File: src/rtl/counter4b_cmd_seq_if.sv
// counter4b_cmd_seq_if: command push handshake plus counter drive and status outputs
interface counter4b_cmd_seq_if #(parameter int CNT_W = 8);
    logic             cmd_valid;
    logic             cmd_ready;
    logic [1:0]       cmd_modo;
    logic [3:0]       cmd_d;
    logic [3:0]       cmd_len;
    logic             cmd_clr;
    logic             cnt_enable;
    logic             cnt_reset;
    logic [1:0]       cnt_modo;
    logic [3:0]       cnt_d;
    logic             busy;
    logic             done;
    logic [CNT_W-1:0] cmd_cnt;
    modport master (
        output cmd_valid, cmd_modo, cmd_d, cmd_len, cmd_clr,
        input  cmd_ready, cnt_enable, cnt_reset, cnt_modo, cnt_d, busy, done, cmd_cnt
    );
    modport slave (
        input  cmd_valid, cmd_modo, cmd_d, cmd_len, cmd_clr,
        output cmd_ready, cnt_enable, cnt_reset, cnt_modo, cnt_d, busy, done, cmd_cnt
    );
endinterface

File: src/rtl/counter4b_cmd_seq.sv
// counter4b_cmd_seq: FIFO-fed FSM replaying timed commands onto the 4-bit counter
module counter4b_cmd_seq #(
    parameter int DEPTH = 4,
    parameter int CNT_W = 8
) (
    input logic clk,
    input logic reset,
    counter4b_cmd_seq_if.slave s
);
    localparam int AW = $clog2(DEPTH);
    localparam logic [1:0] IDLE = 2'd0, CLEAR = 2'd1, RUN = 2'd2;
    logic [10:0]   mem [DEPTH];
    logic [AW-1:0] wp, rp;
    logic [AW:0]   occ, occ_n;
    logic [1:0]    state, ns;
    logic [3:0]    rem, d_q;
    logic [1:0]    modo_q;
    logic          last_q, fin, pop, push;
    logic [10:0]   head;
    always_comb begin
        head  = mem[rp];
        fin   = state == RUN && rem == 4'd0;
        pop   = (state == IDLE || fin) && occ != '0;
        push  = s.cmd_valid && s.cmd_ready;
        occ_n = occ + (AW+1)'(push) - (AW+1)'(pop);
        ns    = pop ? (head[10] ? CLEAR : RUN) :
                (state == CLEAR || (state == RUN && !fin)) ? RUN : IDLE;
    end
    // outputs trail the FSM state by one register stage
    always_ff @(posedge clk) begin
        if (reset) begin
            wp <= '0;
            rp <= '0;
            occ <= '0;
            state <= IDLE;
            rem <= '0;
            modo_q <= '0;
            d_q <= '0;
            last_q <= 1'b0;
            s.cmd_ready <= 1'b0;
            s.cnt_enable <= 1'b0;
            s.cnt_reset <= 1'b0;
            s.cnt_modo <= '0;
            s.cnt_d <= '0;
            s.busy <= 1'b0;
            s.done <= 1'b0;
            s.cmd_cnt <= '0;
        end else begin
            if (push) begin
                mem[wp] <= {s.cmd_clr, s.cmd_len, s.cmd_d, s.cmd_modo};
                wp <= wp + AW'(1);
            end
            if (pop) begin
                rp <= rp + AW'(1);
                rem <= head[9:6];
                d_q <= head[5:2];
                modo_q <= head[1:0];
            end else if (state == RUN && !fin) rem <= rem - 4'd1;
            occ <= occ_n;
            state <= ns;
            last_q <= fin;
            s.cmd_ready <= occ_n != (AW+1)'(DEPTH);
            s.cnt_enable <= state != IDLE;
            s.cnt_reset <= state == CLEAR;
            s.cnt_modo <= state == IDLE ? 2'd0 : modo_q;
            s.cnt_d <= state == IDLE ? 4'd0 : d_q;
            s.busy <= state != IDLE || occ != '0;
            s.done <= last_q;
            s.cmd_cnt <= s.cmd_cnt + CNT_W'(last_q);
        end
    end
endmodule
File: src/flat_wrapper.sv
// flat-port wrapper written by rule: the top's interface ports become plain ports
module counter4b_cmd_seq_flat 
#(
    parameter int DEPTH = 4,
    parameter int CNT_W = 8
)
  (clk, reset, s_cmd_valid, s_cmd_modo, s_cmd_d, s_cmd_len, s_cmd_clr, s_cmd_ready, s_cnt_enable, s_cnt_reset, s_cnt_modo, s_cnt_d, s_busy, s_done, s_cmd_cnt);
  counter4b_cmd_seq_if #(.CNT_W(CNT_W)) s_i ();
  input logic clk;
  input logic reset;
  input wire logic [$bits(s_i.cmd_valid)-1:0] s_cmd_valid;
  input wire logic [$bits(s_i.cmd_modo)-1:0] s_cmd_modo;
  input wire logic [$bits(s_i.cmd_d)-1:0] s_cmd_d;
  input wire logic [$bits(s_i.cmd_len)-1:0] s_cmd_len;
  input wire logic [$bits(s_i.cmd_clr)-1:0] s_cmd_clr;
  output wire logic [$bits(s_i.cmd_ready)-1:0] s_cmd_ready;
  output wire logic [$bits(s_i.cnt_enable)-1:0] s_cnt_enable;
  output wire logic [$bits(s_i.cnt_reset)-1:0] s_cnt_reset;
  output wire logic [$bits(s_i.cnt_modo)-1:0] s_cnt_modo;
  output wire logic [$bits(s_i.cnt_d)-1:0] s_cnt_d;
  output wire logic [$bits(s_i.busy)-1:0] s_busy;
  output wire logic [$bits(s_i.done)-1:0] s_done;
  output wire logic [$bits(s_i.cmd_cnt)-1:0] s_cmd_cnt;
  assign s_i.cmd_valid = s_cmd_valid;
  assign s_i.cmd_modo = s_cmd_modo;
  assign s_i.cmd_d = s_cmd_d;
  assign s_i.cmd_len = s_cmd_len;
  assign s_i.cmd_clr = s_cmd_clr;
  assign s_cmd_ready = s_i.cmd_ready;
  assign s_cnt_enable = s_i.cnt_enable;
  assign s_cnt_reset = s_i.cnt_reset;
  assign s_cnt_modo = s_i.cnt_modo;
  assign s_cnt_d = s_i.cnt_d;
  assign s_busy = s_i.busy;
  assign s_done = s_i.done;
  assign s_cmd_cnt = s_i.cmd_cnt;
  counter4b_cmd_seq #(.DEPTH(DEPTH), .CNT_W(CNT_W)) u_core (.clk(clk), .reset(reset), .s(s_i));
endmodule
File: config.mk
export PLATFORM = ihp-sg13g2
export DESIGN_NAME = counter4b_cmd_seq_flat
export DESIGN_NICKNAME = d
export VERILOG_FILES = /design/src/rtl/counter4b_cmd_seq_if.sv /design/src/rtl/counter4b_cmd_seq.sv /design/src/flat_wrapper.sv
export SDC_FILE = /design/constraint.sdc
export NUM_CORES = 1
export LEC_CHECK = 0
export BUFFER_PORTS_ARGS = -buffer_cell sg13g2_buf_2
export CAP_MARGIN = 20
export CORE_MARGIN = 25
export CORE_UTILIZATION = 35
export DETAILED_ROUTE_END_ITERATION = 10
export GPL_TIMING_DRIVEN = 0
export PLACE_DENSITY_LB_ADDON = 0.1
export SYNTH_ARGS = -nofsm -noshare
export SYNTH_HDL_FRONTEND = slang
export SYNTH_SLANG_ARGS = --single-unit
File: constraint.sdc
create_clock -name clk -period 1.4 [get_ports clk]
set_input_delay 0.28 -clock clk [delete_from_list [all_inputs] [get_ports clk]]
set_output_delay 0.28 -clock clk [all_outputs]
set_load 0.005 [all_outputs]
## Word-level counts from Yosys, hierarchy flattened

Memory sizes are Yosys's and may differ from the RTL's. A register that Yosys moved wholly into a read port is not among the register bits.
Index checks and enable logic that the tools add are counted.

- Add/sub/neg operators: 6
- Multiplexer cells: 10
- Reduce and logical (&&, ||, !) cells: 14
- Equal/unequal tests: 3

Operators by type and width:

| cell | number |
|---|---|
| 2-bit two-way mux | 5 |
| 8-bit by 1-bit adder with 8-bit output | 1 |
| 4-bit two-way mux | 2 |
| 2-bit by 1-bit adder with 2-bit output, second input constant | 2 |
| 1-bit logical AND | 4 |
| 4-bit logical NOT | 1 |
| 2-bit nonzero test | 2 |
| 4-bit by 1-bit subtractor with 4-bit output, second input constant | 1 |
| 3-bit by 1-bit adder with 3-bit output | 1 |
| 1-bit logical OR | 3 |
| 1-bit two-way mux | 3 |
| 3-bit inequality test, second input constant | 1 |
| 3-bit nonzero test | 1 |
| 3-bit by 1-bit subtractor with 3-bit output | 1 |
| 2-bit by 1-bit equality test with 1-bit output, second input constant | 1 |
| 2-bit equality test, second input constant | 1 |
| 2-bit logical NOT | 1 |
| 2-bit OR reduction | 1 |
| 1-bit logical NOT | 1 |

- Input port bits: 14
- Flip-flop bits (word level): 39
- Logic and storage cells: 50
- Memories: 1
- Memory bits (writable): 44
- Output and inout port bits: 19

Memories:

| memory | words | width | read ports | clocked after Yosys merged registers in | write ports | line | RTL |
|---|---|---|---|---|---|---|---|
| u_core.mem | 4 | 11 | 1 | 1 | 1 | counter4b_cmd_seq.sv:12 | `logic [10:0] mem [DEPTH];` |

## Depth between registers and ports, before layout

Gate-level depths: netlist of the first run.

- Word-level depth: 7
- Gate-level depth with buffers: 7
- Depth with buffers taken out: 4

## Worst setup path before layout of the first run

No wires, ideal clock.

- Path kind: reg2reg
- Start point: register u_core.rem[2]
- End point: register (tool-made name)
- Setup slack: 0.309 ns
- Buffers on the path: 2
- Arrival: 0.961 ns
- Clock period less this slack: 1.091 ns
- Stages on the path, launching flop included: 7
- Cells stage by stage: dfrbpq_1 -> or4_1 -> a221oi_1 -> buf_4 -> buf_8 -> nand3_1 -> a21oi_1

RTL lines:

| item | line | RTL |
|---|---|---|
| start: declaration | counter4b_cmd_seq.sv:16 | `logic [3:0] rem, d_q;` |
| start signal: assignment | counter4b_cmd_seq.sv:55 | `rem <= head[9:6];` |
| start signal: assignment | counter4b_cmd_seq.sv:58 | `end else if (state == RUN && !fin) rem <= rem - 4'd1;` |

## Worst setup path in the final report of the first run

- Start point: register u_core.rem[1]
- End point: register u_core.rp[1]

- Longest elaborated chain between the ends: 4

Ends and longest elaborated chain:

| item | line | RTL |
|---|---|---|
| 4-bit logical NOT | counter4b_cmd_seq.sv:22 | `fin = state == RUN && rem == 4'd0;` |
| 1-bit logical AND | counter4b_cmd_seq.sv:22 |  |
| 1-bit logical OR | counter4b_cmd_seq.sv:23 | `pop = (state == IDLE \|\| fin) && occ != '0;` |
| 1-bit logical AND | counter4b_cmd_seq.sv:23 |  |
| end signal: assignment | counter4b_cmd_seq.sv:54 | `rp <= rp + AW'(1);` |
| end: declaration | counter4b_cmd_seq.sv:13 | `logic [AW-1:0] wp, rp;` |

No other way between the ends.
A chain may end at the register's enable or synchronous reset.

==> flow_summary.toml, run 1 <==
[worst_setup_path]
worst_setup_path_end_kind = "flop"
crit_chain = "or4_1 > a221oi_1 > buf_4 > buf_8 > buf_4 > nand3_1 > a21oi_1"
critPathMostFrequentCell = "buf_4"
crit_family = "simple AND/OR/NAND/NOR gates"
r2r_slack_ns = 0.09
reg2reg_from = "u_core.rem[1]"
critPathBufInv = 3
crit_slowest_cell = "or4_1"
critPathLaunch = "u_core.rem[1]"
crit_required_ns = 1.55
crit_path_max_fanout = 8
critPathArrivalTime_ns = 1.46
crit_type = "flop to flop"
critical-path-max-stage-delay_ns = 0.26
critPathLaunchType = "flop"

[routing]
dr.pass1.iters = 4
wire_per_inst_um = 25.5
drc = 0
drt_iter0_drc = 81
post_drt_via_cell_ratio = 5.34
routed_wl_mm = 11.8
vias = 2474
antenna_left = 0

[run_status]
violations = "fanout limit"
status = "complete, but fails checks"

[yosys]
syn_inst = 298
synth_cell_types = 33
ys_seq_area_share_pct = 60.0
synth_simple_gate_area_share_pct = 12.0
synth_xor_area_share_pct = 2.30
synth_compound_area_share_pct = 4.15
syn_avg_cell_area_um2 = 23.3
synth_mux_area_share_pct = 18.3
synth_comb_area_leader = "multiplexers"
synthesis.area_um2 = 6940
synth-seq-cells = 85
yosysWarnings = 1

[clocking]
ctsHtreeMaxLevel = 4
cts_made_buffers = 17
clk_pin_slew_ns = 0.03
cts_max_path_buffers = 2
cts_tree = "built"
root_buffer = "buf_8"
clkLatencyLatePin_ns = 0.30
holdBufCountCts = 0
cts_sinks = 85

[placement]
dp_hpwl_mm = 8.82
dp_slack_ns = -0.332
io_buffers = 32
placed_area_um2 = 7940
gp_congestion = 0.487

[final_layout]
design_area_um2 = 8890
mostFrequentLayoutCells = "85 x dfrbpq_1, 85 x tiehi, 47 x mux2_1"
filler_cell_count = 1110
drive_gt1_share_pct = 15.8
antenna_cells = 0
fin_nets = 468
area_growth_pct = 28.0

[floorplanning]
nWellTaps = 0
fp.dieH_um = 191
fp.dieArea_um2 = 36400
die_x_um = 191
coreArea_um2 = 19100
placementRows = 36
start_util_pct = 36.4
ios = 33

[sta]
max_slew_margin_pct = 82.9
worst_slew_pin_slew_ns = 0.428
fin_crit_ns = 1.31
fin_ws_ns = 0.0945
fmax_mhz = 766
setup_violations = 0
drv_slew = 0
hold_violations = 0
rsz0062_at_grt = "no"
clock_skew_ns = 0.00882
min_period_over_period_pct = 93.3
drv_fanout = 1

[job]
drv_cap = 0

[grt]
track_usage_pct = 4.58
overflow = 0
antenna_found_initial = 0
grt_pass1_wl_mm = 18.1
grt_pass1_vias = 2685
grt_max_degree = 17

[power_and_ir_drop]
p_total_mw = 6.74
p_leak_nw = 687
p_per_area_nw_per_um2 = 758
ir_drop_mv = 7.50

[min_path]
holdCritStartpoint = "s_cmd_len[3]"
hp-class = "input port to flop"
-- cell usage after synthesis (all sizes together) --
cell type / instances / share of area [%]
and4: 1 / 0.21
nand2b: 8 / 1.0
nand3: 5 / 0.65
or2: 4 / 0.55
a21o: 4 / 0.73
mux4: 11 / 6.0
nor2b: 5 / 0.65
xnor2: 5 / 1.0
and3: 1 / 0.18
or4: 3 / 0.65
a21oi: 14 / 1.9
tiehi: 1 / 0.10
nand4: 4 / 0.63
nor2: 23 / 2.4
nand2: 13 / 1.4
xor2: 6 / 1.3
dfrbpq: 85 / 60
mux2: 47 / 12
inv: 7 / 0.55
o21ai: 4 / 0.52
nor4: 8 / 1.3
buf: 16 / 2.6
or3: 1 / 0.18
a221oi: 4 / 0.84
nor3: 8 / 1.0
a22oi: 1 / 0.16
and2: 9 / 1.2
-- area by class of cell --
| class | count | area [um^2] | share of cell area, % |
|---|---|---|---|
| multi-input combinational | 189 | 2600 | 29.3 |
| clock buffer | 17 | 749 | 8.43 |
| tie | 85 | 617 | 6.94 |
| timing repair buffer | 53 | 477 | 5.37 |
| clock inverter | 11 | 59.9 | 0.674 |
| sequential | 85 | 4160 | 46.9 |
| inverter | 7 | 38.1 | 0.429 |
| buffer | 16 | 181 | 2.04 |
-- metal layers --
layer,part of all wire [%],wire (um),vias to the layer above,global-route usage (%)
Metal1,-,-,1378,-
Metal4,0.82,97,0,0
Metal3,45,5310,11,7.54
Metal5,0,0,-,0
Metal2,54,6400,1085,11.2
-- through the flow --
| step | TNS, ns | hold slack [ns] | std cells | utilization [%] |
|---|---|---|---|---|
| 2_1_floorplan | 0 | 0.255 | 382 | - |
| 3_3_place_gp | -1.39 | 0.262 | 414 | 41.1 |
| 3_5_place_dp | -8.13 | 0.264 | 427 | 41.6 |
| 4_1_cts | 0 | 0.181 | 455 | 46.0 |
| 5_1_grt | 0 | 0.180 | 463 | 46.6 |
| 6_report | 0 | 0.202 | 463 | 46.6 |
-- path summary, 6_finish.rpt --
kind | endpoint | cells after the start
setup / recovery | u_core.rp[1] | 7
hold / removal | u_core.mem[3][9] | 2
hold reg to reg | u_core.s.cnt_d[3] | 1
setup reg to reg | u_core.rp[1] | 7
-- state kept, by name (all words and copies together), names as in the netlist, named ones only --
register             cells
u_core.mem              44
u_core.s.cmd_cnt         8
u_core.d_q               4
u_core.rem               4
u_core.s.cnt_d           4
u_core.occ               3
u_core.modo_q            2
u_core.rp                2
u_core.s.cnt_modo        2
u_core.state             2
u_core.wp                2
u_core.last_q            1
u_core.s.busy            1
u_core.s.cmd_ready       1
u_core.s.cnt_enable      1
u_core.s.cnt_reset       1
u_core.s.done            1
-- power by group --
part	internal (mW)	switching, mW
registers	3.63	0.0930
logic	0.298	0.206
clock network	1.73	0.779
total	5.66	1.08
-- cell families (layout without fill, tap and decap cells) --
kind of cell,count (synthesis),after routing
flip-flops,85,85
AO/OA/AOI/OAI,27,27
XOR/XNOR,11,11
multiplexers,58,58
buffers and inverters,23,104
other,1,85
AND/OR/NAND/NOR,93,93
-- repair_timing --
| item | in CTS | in global routing |
|---|---|---|
| setup buffers | 0 | 8 |
| pin swaps | 0 | 5 |
| gates resized for setup | 8 | 8 |
| endpoints found under the hold margin | 0 | 0 |
| endpoints found under the setup margin | 39 | 39 |
-- worst register-to-register path, stage delays in order (launching register included) --
cell	delay (ns)
dfrbpq_1	0.21
or4_1	0.26
a221oi_1	0.17
buf_4	0.15
buf_8	0.08
buf_4	0.11
nand3_1	0.09
a21oi_1	0.10
Note: power is estimated with default switching activity, not from simulation.
==> run 2, diff against run 1 <==
PLACE_DENSITY_LB_ADDON = 0.08   (was 0.1)
==> run 2 against run 1 <==
Against the previous run: the run still ends with fanout limit unresolved; first-iteration DRC count fell by 21%; critical path type unchanged; largest cell class unchanged; sequential share of layout area rose by 0.33 points; global-route usage fell by 0.13 points; highest routed layer unchanged.
==> flow_summary.toml, run 2 (synthesized netlist as in run 1, its figures left out) <==
[grt]
use_metal2_pct = 10.9
grt_pass1_wl_mm = 17.9
grt_max_degree = 17
metal3_usage_pct = 7.28
antenna_found_initial = 0
grt_busiest_layer = "Metal2"
track_usage_pct = 4.44
grt_pass1_vias = 2642
use_metal4_pct = 0
overflow = 0

[floorplanning]
nWellTaps = 0
coreArea_um2 = 19100
fp.dieH_um = 191
placementRows = 36
start_util_pct = 36.4
fp.dieArea_um2 = 36400
ios = 33
die_x_um = 191

[final_layout]
area_growth_pct = 27.2
fin_nets = 463
final_common_cell = "tiehi"
largestRegisters = "u_core.mem (44), u_core.s.cmd_cnt (8)"
filler_cell_count = 1120
design_area_um2 = 8830
regMostFlops = "u_core.mem"
regArea_um2 = 4170
multi_input_area_um2 = 2580
post-route-util_pct = 46.3
antenna_cells = 0
largest_reg_flops = 44
mostFrequentLayoutCells = "85 x tiehi, 83 x dfrbpq_1, 47 x mux2_1"
drive_gt1_share_pct = 16.4
fin_cells = 458

[routing]
drt_iter0_drc = 64
dr.pass1.iters = 4
antenna_left = 0
wire_per_inst_um = 25.3
vias = 2474
drc = 0
routed_wl_mm = 11.6
post_drt_via_cell_ratio = 5.40

[run_status]
violations = "fanout limit"
status = "complete, but fails checks"

[sta]
worst_slew_pin_slew_ns = 0.278
fin_crit_ns = 1.31
rsz0062_at_grt = "yes"
clock_skew_ns = 0.0125
drv_fanout = 1
max_slew_margin_pct = 88.9
min_period_over_period_pct = 93.9
fmax_mhz = 761
fin_ws_ns = 0.0856
hold_violations = 0
drv_slew = 0
setup_violations = 0

[clocking]
cts_made_buffers = 17
ctsHtreeMaxLevel = 4
cts_sinks = 85
cts_tree = "built"
clk_pin_slew_ns = 0.03
clkLatencyLatePin_ns = 0.30
cts_max_path_buffers = 2
root_buffer = "buf_8"

[power_and_ir_drop]
p_seq_share_pct = 55.3
p_sw_share_pct = 16.0
p_switching_mw = 1.08
p_total_mw = 6.74
intPower_mw = 5.66
clockPowerShare_pct = 37.3
ir_drop_mv = 18.4
p_comb_share_pct = 7.4
p_leak_nw = 689
p_per_area_nw_per_um2 = 763

[placement]
dp_hpwl_mm = 8.71
dp_slack_ns = -0.273
io_buffers = 32
placed_area_um2 = 7940
gp_congestion = 0.480
dp_cells = 427

[worst_setup_path]
crit_end = "u_core.mem[3][1]"
worstSetupPathDepth = 5
critPathLaunch = "u_core.s.cmd_ready"
reg2reg_from = "u_core.s.cmd_ready"
crit_type = "flop to flop"
critical-path-max-stage-delay_ns = 0.25
r2r_end = "u_core.mem[3][1]"
worst_setup_path_end_kind = "flop"
worst_r2r_path_depth = 5
critPathBufInv = 2
crit_slowest_cell = "dfrbpq_1"
critPathLaunchType = "flop"
crit_chain = "nand2_2 > nor4_1 > buf_2 > buf_2 > mux2_1"
crit_required_ns = 1.58
crit_family = "simple AND/OR/NAND/NOR gates"
r2r_slack_ns = 0.09
critPathArrivalTime_ns = 1.49
crit_path_max_fanout = 8
critPathMostFrequentCell = "buf_2"

[job]
drv_cap = 0

[min_path]
hp-class = "input port to flop"
## run 2: cell count changes in the layout (fill, tap and decap cells not counted)
cell	before	now
buf_1	21	15
buf_2	40	44
buf_4	5	1
dfrbpq_1	85	83
dfrbpq_2	0	2
nor4_1	4	6
nor4_2	4	2
a21oi_1	13	12
a21oi_2	1	2
buf_8	4	5
## run 2: per-layer routing
| layer | wire [um] | vias to the layer above |
|---|---|---|
| Metal2 | 6190 | 1081 |
| Metal1 | - | 1365 |
| Metal3 | 5310 | 28 |
| Metal4 | 70 | 0 |
| Metal5 | 0 | - |
## run 2: power by group through the flow
| stage | Sequential, mW | Combinational [mW] | Clock [mW] |
|---|---|---|---|
| 2_1_floorplan | 3.72 | 0.378 | 0 |
| 3_3_place_gp | 3.75 | 0.477 | 0 |
| 3_5_place_dp | 3.75 | 0.494 | 0 |
| 4_1_cts | 3.72 | 0.501 | 2.57 |
| 5_1_grt | 3.74 | 0.556 | 2.66 |
| 6_report | 3.72 | 0.501 | 2.51 |
## run 2: timing repair
action / CTS / global route
cloned: 0 / 0
resized for setup: 7 / 9
pin swaps: 0 / 4
hold buffers: 0 / 0
setup buffers: 0 / 3
setup endpoints to repair: 37 / 41
## run 2: metrics by stage
stage,hold WS (ns),setup TNS (ns)
global placement,0.261,-0.475
floorplan,0.255,0
CTS,0.182,-0.00187
finish,0.200,0
detailed placement,0.264,-6.75
global route,0.173,-0.0220
## run 2: how the worst min path moves through the flow
stage	from	to	slack, ns	cells after the start
final	s_cmd_d[2]	u_core.mem[3][4]	0.20	2
after global routing	s_cmd_d[2]	u_core.mem[1][4]	0.17	2
after CTS	s_cmd_d[2]	u_core.mem[3][4]	0.18	2
after detailed placement	u_core.d_q[3]	u_core.s.cnt_d[3]	0.26	1
after global placement	u_core.d_q[3]	u_core.s.cnt_d[3]	0.26	1
after floorplan	u_core.d_q[0]	u_core.s.cnt_d[0]	0.25	1
## run 2: area by class of cell
type / count / area share (%)
timing repair buffer: 48 / 4.93
multi-input combinational: 189 / 29.3
buffer: 16 / 2.05
clock inverter: 11 / 0.678
inverter: 7 / 0.431
clock buffer: 17 / 8.48
tie: 85 / 6.98
sequential: 85 / 47.2
==> run 3, diff against run 2 <==
CAP_MARGIN = default   (was 20)
SETUP_SLACK_MARGIN = 0.5   (was default)
==> run 3 against run 2 <==
Against the previous run: the run still ends with fanout limit unresolved; combinational power increased by 23%; count of clock-buffer cells in the layout increased by 4; first-iteration DRC count increased by 41%; setup slack improved by 0.10 ns; highest routed layer unchanged; critical path type unchanged; fmax increased by 8.6%; utilization increased by 5.3 points; largest cell class unchanged; non-clock buffer count increased by 48.
==> flow_summary.toml, run 3 (synthesized netlist as in run 1, its figures left out) <==
[clocking]
cts_max_path_buffers = 2
cts_tree = "built"
root_buffer = "buf_8"
clk_pin_slew_ns = 0.03
cts_made_buffers = 17
clkLatencyLatePin_ns = 0.30
cts_sinks = 85
ctsHtreeMaxLevel = 4

[floorplanning]
fp.dieH_um = 191
ios = 33
fp.dieArea_um2 = 36400
die_x_um = 191
nWellTaps = 0
placementRows = 36
coreArea_um2 = 19100
start_util_pct = 36.4

[final_layout]
mostFrequentLayoutCells = "85 x tiehi, 70 x dfrbpq_1, 47 x mux2_1"
area_growth_pct = 41.9
regMostFlops = "u_core.mem"
post-route-util_pct = 51.6
largest_reg_flops = 44
largestRegisters = "u_core.mem (44), u_core.s.cmd_cnt (8)"
drive_gt1_share_pct = 26.9
filler_cell_count = 1040
antenna_cells = 0
final_common_cell = "tiehi"
fin_nets = 511

[sta]
worst_slew_pin_slew_ns = 0.259
drv_slew = 0
hold_violations = 0
fmax_mhz = 826
clock_skew_ns = 0.00984
drv_fanout = 1
setup_violations = 0
max_slew_margin_pct = 89.7
min_period_over_period_pct = 86.5
fin_crit_ns = 1.21
rsz0062_at_grt = "yes"

[grt]
antenna_found_initial = 0
track_usage_pct = 4.87
grt_max_degree = 17
overflow = 0
grt_pass1_vias = 2854
grt_pass1_wl_mm = 19.5

[placement]
dp_hpwl_mm = 8.90
gp_congestion = 0.481
io_buffers = 32

[worst_setup_path]
reg2reg_from = "u_core.rem[1]"
worst_setup_path_end_kind = "flop"
crit_end = "u_core.d_q[0]"
crit_path_max_fanout = 6
critPathBufInv = 4
crit_family = "buffers and inverters"
critPathLaunchType = "flop"
r2r_slack_ns = 0.19
worstSetupPathDepth = 8
crit_type = "flop to flop"
critical-path-max-stage-delay_ns = 0.22
crit_chain = "or4_1 > a221oi_1 > buf_4 > buf_8 > buf_1 > buf_8 > nand2b_1 > a21oi_2"
critPathMostFrequentCell = "buf_8"
crit_required_ns = 1.58
critPathLaunch = "u_core.rem[1]"
worst_r2r_path_depth = 8
crit_slowest_cell = "or4_1"
critPathArrivalTime_ns = 1.39
r2r_end = "u_core.d_q[0]"

[power_and_ir_drop]
p_leak_nw = 652
p_per_area_nw_per_um2 = 702
p_total_mw = 6.92
ir_drop_mv = 15.0

[routing]
wire_per_inst_um = 24.7
post_drt_via_cell_ratio = 5.20
vias = 2651
dr.pass1.iters = 4
drc = 0
antenna_left = 0
routed_wl_mm = 12.6
drt_iter0_drc = 90

[run_status]
violations = "fanout limit"
status = "complete, but fails checks"

[job]
drv_cap = 0

[min_path]
hp-class = "input port to flop"
[run 3: layout make-up]
cell class                 count  area [um^2]  area share, %
clock buffer                  21          778           7.90
tie                           85          617           6.26
sequential                    85         4190           42.5
multi-input combinational    189         2700           27.4
inverter                       7         45.4          0.460
buffer                        16          225           2.28
timing repair buffer          96         1230           12.5
clock inverter                11         59.9          0.608
[run 3: how the worst min path moves through the flow]
stage / slack (ns) / from / endpoint / cells after the start
after floorplan: 0.25 / u_core.d_q[0] / u_core.s.cnt_d[0] / 1
after global placement: 0.26 / u_core.d_q[3] / u_core.s.cnt_d[3] / 1
after detailed placement: 0.26 / u_core.modo_q[1] / u_core.s.cnt_modo[1] / 1
after CTS: 0.18 / s_cmd_d[3] / u_core.mem[2][5] / 2
after global routing: 0.15 / s_cmd_d[2] / u_core.mem[3][4] / 2
final: 0.20 / s_cmd_d[3] / u_core.mem[2][5] / 2
[run 3: what timing repair did]
item,in CTS,in global routing
hold buffers,0,0
setup endpoints to repair,81,78
gates cloned,0,0
pin swaps,14,15
setup buffers,37,14
gates resized for setup,66,31
[run 3: through the flow]
| step | setup WS (ns) | instance area [um^2] | cells | hold WS, ns | setup TNS [ns] |
|---|---|---|---|---|---|
| floorplan | 0.351 | 7640 | 382 | 0.255 | 0 |
| global placement | 0.157 | 7930 | 414 | 0.262 | 0 |
| detailed placement | -0.145 | 8030 | 427 | 0.265 | -3.59 |
| CTS | 0.221 | 9560 | 496 | 0.185 | 0 |
| global route | 0.144 | 9850 | 510 | 0.153 | 0 |
| finish | 0.190 | 9850 | 510 | 0.198 | 0 |
[run 3: where the power goes]
group	total, mW	internal (mW)	switching [mW]
registers	3.73	3.64	0.0894
clock network	2.57	1.76	0.806
logic	0.618	0.370	0.248
[run 3: per-layer routing]
metal / GRT usage [%] / wire [um]
Metal4: 0 / 26
Metal2: 11.8 / 6960
Metal3: 8.07 / 5620
Metal5: 0 / 0
[run 3: worst register-to-register path, stage by stage, from the launching register on]
cell      delay, ns
dfrbpq_2       0.19
or4_1          0.22
a221oi_1       0.17
buf_4          0.16
buf_8          0.08
buf_1          0.08
buf_8          0.07
nand2b_1       0.07
a21oi_2        0.05
